File: config.mk
export PLATFORM = ihp-sg13g2
export DESIGN_NAME = count_seq_monitor
export DESIGN_NICKNAME = d
export VERILOG_FILES = /design/src/rtl/count_seq_monitor.sv
export SDC_FILE = /design/constraint.sdc
export NUM_CORES = 1
export LEC_CHECK = 0
export ABC_AREA = 0
export BUFFER_PORTS_ARGS = -buffer_cell sg13g2_buf_2
export CAP_MARGIN = 20
export CELL_PAD_IN_SITES_DETAIL_PLACEMENT = 0
export CELL_PAD_IN_SITES_GLOBAL_PLACEMENT = 1
export CORE_MARGIN = 20
export CORE_UTILIZATION = 47
export CTS_CLUSTER_SIZE = 5
export DETAILED_ROUTE_END_ITERATION = 8
export PLACE_DENSITY = 0.82
export SYNTH_ARGS = -nofsm -noshare
export SYNTH_HDL_FRONTEND = slang
export SYNTH_SLANG_ARGS = --single-unit
File: constraint.sdc
create_clock -name Clk -period 2.6 [get_ports Clk]
set_clock_uncertainty 0.15 [all_clocks]
set_input_delay 0.26 -clock Clk [delete_from_list [all_inputs] [get_ports Clk]]
set_output_delay 0.26 -clock Clk [all_outputs]
set_load 0.02 [all_outputs]
File: src/rtl/count_seq_monitor.sv
// Sequence checker for a 4-bit up-counter: verifies +1 mod 16 steps, counts wraps, latches first fault.
// Define COUNT_SEQ_MONITOR_HOLD_EN to accept a repeated value (stalled counter) while tracking.
module count_seq_monitor #(
    parameter int unsigned WRAP_W = 8
) (
    input  logic              Clk,
    input  logic              RST,
    input  logic [3:0]        CNT_IN,
    input  logic              SAMPLE,
    input  logic              CLR_ERR,
    output logic              WRAP,
    output logic [WRAP_W-1:0] WRAPS,
    output logic              ERR,
    output logic [3:0]        ERR_VAL,
    output logic [3:0]        ERR_EXP,
    output logic              LOCKED
);

    typedef enum logic [1:0] {StIdle, StTrack, StFault} state_e;

    state_e              state_q, state_d;
    logic [3:0]          prev_q, prev_d;
    logic                wrap_q, wrap_d;
    logic [WRAP_W-1:0]   wraps_q, wraps_d;
    logic                err_q, err_d;
    logic [3:0]          err_val_q, err_val_d;
    logic [3:0]          err_exp_q, err_exp_d;
    logic [3:0]          exp_val;
    logic                hold_ok;

    assign exp_val = prev_q + 4'd1;

`ifdef COUNT_SEQ_MONITOR_HOLD_EN
    assign hold_ok = (CNT_IN == prev_q);
`else
    assign hold_ok = 1'b0;
`endif

    always_comb begin
        state_d   = state_q;
        prev_d    = prev_q;
        wrap_d    = 1'b0;
        wraps_d   = wraps_q;
        err_d     = err_q;
        err_val_d = err_val_q;
        err_exp_d = err_exp_q;
        if (CLR_ERR) begin
            err_d     = 1'b0;
            err_val_d = 4'd0;
            err_exp_d = 4'd0;
            // A sample arriving with the clear re-seeds the reference immediately.
            if (SAMPLE) begin
                prev_d  = CNT_IN;
                state_d = StTrack;
            end else begin
                state_d = StIdle;
            end
        end else if (SAMPLE) begin
            unique case (state_q)
                StIdle: begin
                    prev_d  = CNT_IN;
                    state_d = StTrack;
                end
                StTrack: begin
                    if (CNT_IN == exp_val) begin
                        prev_d = CNT_IN;
                        if (prev_q == 4'hf) begin
                            wrap_d = 1'b1;
                            if (wraps_q != '1) begin
                                wraps_d = wraps_q + WRAP_W'(1);
                            end
                        end
                    end else if (!hold_ok) begin
                        err_d     = 1'b1;
                        err_val_d = CNT_IN;
                        err_exp_d = exp_val;
                        prev_d    = CNT_IN;
                        state_d   = StFault;
                    end
                end
                StFault: begin
                    prev_d = CNT_IN;
                end
                default: begin
                    state_d = StIdle;
                end
            endcase
        end
    end

    always_ff @(posedge Clk) begin
        if (RST) begin
            state_q   <= StIdle;
            prev_q    <= 4'd0;
            wrap_q    <= 1'b0;
            wraps_q   <= '0;
            err_q     <= 1'b0;
            err_val_q <= 4'd0;
            err_exp_q <= 4'd0;
        end else begin
            state_q   <= state_d;
            prev_q    <= prev_d;
            wrap_q    <= wrap_d;
            wraps_q   <= wraps_d;
            err_q     <= err_d;
            err_val_q <= err_val_d;
            err_exp_q <= err_exp_d;
        end
    end

    assign WRAP    = wrap_q;
    assign WRAPS   = wraps_q;
    assign ERR     = err_q;
    assign ERR_VAL = err_val_q;
    assign ERR_EXP = err_exp_q;
    assign LOCKED  = (state_q == StTrack);

endmodule

==> metrics.csv, run 1 <==
metric;value;unit
die_h;112;um
multi_input_area;0.00115;mm2
diodes;0;
io_pins;27;
drv_slew;0;
synth_top_area_cell;dfrbpq_1;
chipWidth;112;um
hpwlAfterDp;3250;um
fin_crit;1670;ps
busiest_layer;Metal2;
initialDrtViolationCount;86;
tapCellCount;0;
worstSetupStartpoint;state_q[0];
drv_fanout;0;
grt_start_max_net_pins;9;
gr-usage-metal2;11.6;%
cts.htree.levels;2;
synthTopCellsByCount;24 x dfrbpq_1, 17 x a21oi_1, 11 x nor2b_1;
hold_buffers;0;
drc_errors;0;
relSlewSlack;84.2;%
layout_setup_ws;929;ps
yosys_warnings;1;
worstSkewPairLatency;190;ps
outcome;finished, final reports clean;
critPathKind;register to register;
ys_ff_latch;24;
arrival;1600;ps
path_cells;nand3b_1, or3_1, nor4_2, nand4_1, mux2_1;
port-buffer-count;26;
yosysTopAreaCellShare;48.3;%
grt_first_pass_wirelength;6680;um
ys_seq_area_share;48.3;%
finalHoldWorstSlack;120;ps
start_kind;register;
cp_slowest_cell;nand3b_1;
yosys-top-cells-area;dfrbpq_1 48%, a21oi_1 6.3%, mux2_1 4.5%;
tns;0;ps
fp.dieArea;0.0125;mm2
clk_pin_slew;40;ps
synthCells;146;
r2r_start;state_q[0];
min_path_type;primary input to register;
crit_path_max_incr_delay;330;ps
rsz0062_at_grt;false;
synth.avg_cell_area;16.7;um2
route.vias.total;1107;
synth_most_common_cell;dfrbpq_1;
cts_made_buffers;5;
cts_tree;built;
worst_slew_pin_slew;396;ps
synth_ff_type;dfrbpq_1;
synth_area;0.00244;mm2
maxCapViolCount;0;
fillers;265;
ir_worst_vdd;2.44;mV
postCtsSetupBuffers;0;
hold_viol;0;
drive_gt1_share;19.1;%
ff_latch_area;0.00118;mm2
final_util;59.2;%
num_rows;18;
r2r_slack;930;ps
overflow;0;
wl_per_cell;20.8;um
clockBufferDepth;2;
cts_resized;0;
min_from;SAMPLE;
initial_core_util;50.1;%
dp_slack;862;ps
powerDensity;249;mW/mm2
synthDistinctLibCells;35;
coreArea;0.00487;mm2
critPathMaxFanout;8;
critPathRequiredTime;2530;ps
setup_viol;0;
finalCritPeriodShare;64.3;%
cts.sinks;24;
cts-root-buf;buf_4;
max_freq;0.598;GHz
endpoint_kind;register;
grt_pass1_vias;1145;
grt_usage;4.74;%
finalWeightedCongestion;0.483;
p_total;718;uW
routed_wl;4140;um
cellLeakagePower;136;nW
grt.metal3_usage;7.85;%
antenna_found_initial;0;
viasPerCell;5.56;
grt_use_metal4;0;%
areaGrowthSynthToFinish;18.2;%
ant_nets;0;
dr.pass1.iters;4;
nets;209;
-- cell usage in the layout, fill, tap and decap left out, types with 5 or more instances in the layout --
master and n:
a21oi_1 17, inv_1 7, mux2_1 6, nor3_1 5, buf_2 26, buf_1 5, buf_4 5, o21ai_1 10
dfrbpq_1 24, nand2_1 9, tiehi 24, nor2_1 5, nand4_1 5, nor2b_1 11, nand3_1 7
-- metrics by stage --
| stage | cells | instance area (um2) |
|---|---|---|
| 3_5_place_dp | 194 | 2810 |
| 4_1_cts | 199 | 2880 |
| 6_report | 199 | 2880 |
| 2_1_floorplan | 169 | 2600 |
| 3_3_place_gp | 194 | 2810 |
| 5_1_grt | 199 | 2880 |
-- worst max-delay path: cells and delay by family (launching register included) --
family | cells | cell delay, ps
multiplexers | 1 | 160
AND/OR/NAND/NOR | 4 | 1000
flip-flops | 1 | 240
-- final timing paths --
check          endpoint  cells after the start
max            WRAPS[3]                      5
max reg2reg    WRAPS[3]                      5
min reg2reg         ERR                      2
min          state_q[0]                      3
-- area by class of cell --
type / count / area share [%]
multi-input cells: 108 / 39.8
repair buffers: 31 / 9.45
flip-flops and latches: 24 / 40.8
inverters: 7 / 1.32
clock buffers: 5 / 2.52
tie cells: 24 / 6.05
-- flip-flops by register name (all words and copies together) (netlist names) --
name and count:
WRAP 1, ERR 1, state_q 2, ERR_EXP 4, prev_q 4, WRAPS 8
ERR_VAL 4
-- where the power goes --
| part | internal, mW | switching (mW) | total [mW] |
|---|---|---|---|
| Clock | 0.0710 | 0.0782 | 0.149 |
| Sequential | 0.507 | 0.00569 | 0.512 |
| Combinational | 0.0229 | 0.0329 | 0.0559 |
| Total | 0.601 | 0.117 | 0.718 |
-- metal layers --
layer   part of all wire [%]  wire length (um)
Metal2                    52              2170
Metal5                     0                 0
Metal4                  0.94                39
Metal3                    47              1930
-- logic make-up after synthesis --
family                    count (synthesis)  share of synthesized area [%]
buffers and inverters                    13                           4.39
xor gates and xnor gates                  5                           2.98
and+or+nand+nor                          67                           27.7
AOI/OAI and AO/OA                        29                           11.1
muxes                                     7                           5.29
DFF                                      24                           48.3
other                                     1                          0.298
(Power assumes the default switching activity.)
==> run 2: changes to the inputs <==
Settings changed: CORE_UTILIZATION 47 to 40, PLACE_DENSITY 0.82 to 0.74.
Clock period 2.6 ns to 1.4 ns, I/O delays scaled along.
==> run 2 against run 1 <==
Effect of this change: power increased by 91%; utilization decreased by 1.7 points; non-clock buffer count increased by 30; hold slack got worse by 100 ps; largest cell class is now multi-input combinational cells.
==> metrics.csv, run 2 (synthesis gave the netlist of run 1 again) <==
metric;value;unit
min_path_type;primary input to register;
fp.dieArea;0.0139;mm2
ir_worst_vdd;4.98;mV
cts.htree.levels;2;
grt_pass1_vias;1230;
grt_start_max_net_pins;9;
coreArea;0.00558;mm2
arrival;1310;ps
outcome;finished, final reports clean;
chipWidth;118;um
cts_made_buffers;5;
grt_usage;4.65;%
num_rows;19;
cts-root-buf;buf_4;
cellLeakagePower;158;nW
critPathRequiredTime;1320;ps
viasPerCell;5.43;
path_cells;buf_2, nand3_1, or3_1, buf_1, nor4_2, buf_2, nand4_1, a21oi_1;
max_freq;0.719;GHz
fillers;340;
finalCritPeriodShare;99.3;%
nets;239;
largest_reg_flops;8;
metal2_length;2470;um
route.vias.total;1243;
multi_input_area;0.00118;mm2
powerDensity;427;mW/mm2
top_layer_used;Metal5;
initialDrtViolationCount;48;
metal3_length;2090;um
crit_path_max_incr_delay;200;ps
routed_wl;4680;um
clk_pin_slew;50;ps
final_util;57.5;%
setup_viol;0;
endpoint_kind;register;
drc_errors;0;
dp_slack;-44.5;ps
areaGrowthSynthToFinish;31.7;%
maxCapViolCount;0;
dr.pass1.iters;4;
crit_top_cell;buf_2;
grt_first_pass_wirelength;7170;um
rsz0062_at_grt;true;
relSlewSlack;92.4;%
hpwlAfterDp;3520;um
drive_gt1_share;23.6;%
port-buffer-count;26;
tapCellCount;0;
critPathMaxFanout;5;
cts.sinks;24;
overflow;0;
worstSkewPairLatency;200;ps
drv_fanout;0;
cp_slowest_cell;dfrbpq_2;
finalWeightedCongestion;0.482;
diodes;0;
cts_tree;built;
start_kind;register;
clockBufferDepth;2;
wl_metal4;79;um
hold_viol;0;
r2r_slack;10;ps
fin_crit;1390;ps
ff_latch_area;0.00118;mm2
worst_slew_pin_slew;189;ps
io_pins;27;
layout_commonest_cell;buf_2;
final_cell_mix;32 x buf_2, 24 x tiehi, 24 x buf_1;
drv_slew;0;
die_h;118;um
ant_nets;0;
layout_setup_ws;9.89;ps
initial_core_util;43.6;%
antenna_found_initial;0;
wl_per_cell;20.4;um
critPathKind;register to register;
## run 2: routing by layer
layer / vias to the layer above / global-route usage [%]
Metal4: 6 / 0
Metal1: 681 / -
Metal2: 534 / 11.4
Metal5: - / 0
Metal3: 22 / 7.65
## run 2: final timing paths
check	startpoint	endpoint	depth (start not counted)
hold / removal	CNT_IN[2]	ERR_VAL[2]	3
setup / recovery	prev_q[0]	WRAPS[1]	8
hold reg to reg	ERR	ERR	2
setup reg to reg	prev_q[0]	WRAPS[1]	8
## run 2: what timing repair did
| item | in CTS | in global routing |
|---|---|---|
| gates resized for setup | 6 | 9 |
| setup buffers | 7 | 6 |
| pin swaps | 6 | 15 |
| gates cloned | 0 | 0 |
| setup endpoints to repair | 11 | 17 |
| endpoints found under the hold margin | 3 | 0 |
| hold buffers | 3 | 0 |
## run 2: layout make-up
cell class,count,share of cell area (%)
Clock buffer,5,2.26
Tie cell,24,5.43
Multi-Input combinational cell,108,36.9
Sequential cell,24,36.8
Inverter,7,1.19
Timing Repair Buffer,61,17.5
## run 2: critical path, delay by kind of cell, from the launching register on
| family | cells | cell delay (ps) |
|---|---|---|
| AND/OR/NAND/NOR | 4 | 510 |
| AO/OA/AOI/OAI | 1 | 100 |
| buffers and inverters | 3 | 300 |
| flip-flops | 1 | 200 |
## run 2: report_power, final
group | total [mW] | internal [mW] | switching, mW
Combinational | 0.141 | 0.0674 | 0.0737
Sequential | 0.951 | 0.943 | 0.00770
Clock | 0.279 | 0.132 | 0.147
## run 2: stage by stage
| step | area (um2) | cells | setup TNS, ps | total power [mW] | hold WS (ps) |
|---|---|---|---|---|---|
| 2_1_floorplan | 2600 | 169 | 0 | 1.04 | 50.1 |
| 3_3_place_gp | 2930 | 209 | -5.27 | 1.08 | 130 |
| 3_5_place_dp | 2930 | 209 | -130 | 1.08 | 133 |
| 4_1_cts | 3130 | 224 | 0 | 1.37 | 8.11 |
| 5_1_grt | 3210 | 229 | -359 | 1.42 | 12.3 |
| 6_report | 3210 | 229 | 0 | 1.37 | 17.2 |
==> run 3: changes to the inputs <==
Settings changed: REMOVE_ABC_BUFFERS from default to 1.
==> run 3 against run 2 <==
Effect of this change: first-iteration DRC count is 17% lower; cell count is 0.44% lower; utilization stayed put; worst setup slack hardly changed; highest routed layer is now Metal4; largest cell class unchanged; die area stayed put.
==> metrics.csv, run 3 (synthesis gave the netlist of run 1 again) <==
metric;value;unit
outcome;finished, final reports clean;
final_cells;228;
cts_tree;built;
hold_viol;0;
finalCritPeriodShare;99.3;%
worstHoldEndpoint;ERR_VAL[3];
chipWidth;118;um
tns;0;ps
clk_pin_slew;50;ps
cts_made_buffers;5;
clockBufferDepth;2;
p_sw_share;16.9;%
viasPerCell;5.39;
endpoint_kind;register;
rsz0062_at_grt;true;
max_freq;0.719;GHz
setup_viol;0;
port-buffer-count;26;
dr.pass1.iters;4;
die_h;118;um
cts.sinks;24;
min_from;CNT_IN[3];
drc_errors;0;
drv_fanout;0;
wl_per_cell;21.0;um
grt_start_max_net_pins;9;
critPathRequiredTime;1310;ps
fillers;336;
antenna_found_initial;0;
initial_core_util;43.6;%
powerDensity;427;mW/mm2
areaGrowthSynthToFinish;31.7;%
r2r_start;prev_q[0];
worstSkewPairLatency;190;ps
grt_pass1_vias;1232;
cts-root-buf;buf_4;
ir_worst_vdd;2.51;mV
p_comb_share;10.2;%
hpwlAfterDp;3550;um
finalHoldWorstSlack;8.90;ps
r2r_slack;10;ps
ant_nets;0;
r2r_end;state_q[0];
multi_input_area;0.00120;mm2
crit_path_max_incr_delay;280;ps
largest_reg_flops;8;
overflow;0;
dp.cells;212;
num_rows;19;
nets;238;
drv_slew;0;
fin_crit;1390;ps
relSlewSlack;91.8;%
fp.dieArea;0.0139;mm2
routed_wl;4800;um
final_cell_mix;35 x buf_2, 24 x tiehi, 21 x dfrbpq_1, 21 x buf_1, 13 x a21oi_1;
cts.htree.levels;2;
min_path_type;primary input to register;
ff_latch_area;0.00118;mm2
p_int;1.14;mW
maxCapViolCount;0;
initialDrtViolationCount;40;
start_kind;register;
coreArea;0.00558;mm2
cellLeakagePower;157;nW
r2r_cells;7;
drive_gt1_share;25.9;%
finalWeightedCongestion;0.475;
critPathMaxFanout;5;
tapCellCount;0;
diodes;0;
p_seq_share;69.3;%
p_clk_share;20.5;%
critPathKind;register to register;
worst_slew_pin_slew;206;ps
arrival;1300;ps
p_sw;231;uW
layout_commonest_cell;buf_2;
route.vias.total;1230;
grt_first_pass_wirelength;7400;um
worstHoldPathCells;3;
crit_top_cell;buf_2;
grt_usage;4.73;%
cp_slowest_cell;or4_1;
io_pins;27;
path_cells;and2_1, buf_2, a22oi_1, or4_1, buf_2, and4_1, nor4_1;
-- run 3: worst max-delay path by stage --
stage / from / endpoint / slack, ps
floorplan: state_q[1] / WRAPS[3] / 2
finish: prev_q[0] / state_q[0] / 10
detailed placement: CNT_IN[1] / state_q[0] / -40
global route: prev_q[0] / state_q[0] / -90
global placement: CNT_IN[1] / state_q[0] / -40
CTS: prev_q[1] / WRAPS[7] / 9
-- run 3: layout make-up --
cell class,count,area share (%)
timing repair buffer,60,16.9
inverter,7,1.19
clock buffer,5,2.26
multi-input combinational,108,37.4
tie,24,5.43
sequential,24,36.8
-- run 3: power by group through the flow --
stage	Combinational, mW	Sequential [mW]	Clock, mW
floorplan	0.0655	0.964	0
global placement	0.121	0.960	0
detailed placement	0.123	0.960	0
CTS	0.130	0.948	0.295
global route	0.156	0.949	0.314
finish	0.140	0.949	0.281
-- run 3: routing by layer --
| metal | track usage, % | up-vias | wire (um) |
|---|---|---|---|
| Metal3 | 7.60 | 10 | 2040 |
| Metal5 | 0 | - | 0 |
| Metal1 | - | 678 | - |
| Metal4 | 0 | 0 | 23 |
| Metal2 | 11.8 | 542 | 2730 |
-- run 3: what timing repair did --
action | CTS | global route
cloned | 0 | 0
endpoints found under the setup margin | 10 | 17
hold endpoints to repair | 3 | 0
resized for setup | 3 | 13
pin swaps | 2 | 10
setup buffers | 2 | 7
hold buffers | 3 | 0
-- run 3: per-stage QoR --
stage / power [mW] / utilization, % / cell area (um2) / worst slack (ps)
after floorplan: 1.03 / - / 2530 / 1.75
final: 1.37 / 57.5 / 3210 / 9.71
after global placement: 1.08 / 53.0 / 2960 / -35.3
after detailed placement: 1.08 / 53.0 / 2960 / -44.4
after CTS: 1.37 / 55.5 / 3100 / 9.47
after global routing: 1.42 / 57.5 / 3210 / -89.7
-- run 3: worst max-delay path, delay by kind of cell (launching register included) --
kind            cells  cell delay, ps
buf+inv             2             200
flops               1             210
compound gates      1              90
simple gates        4             620
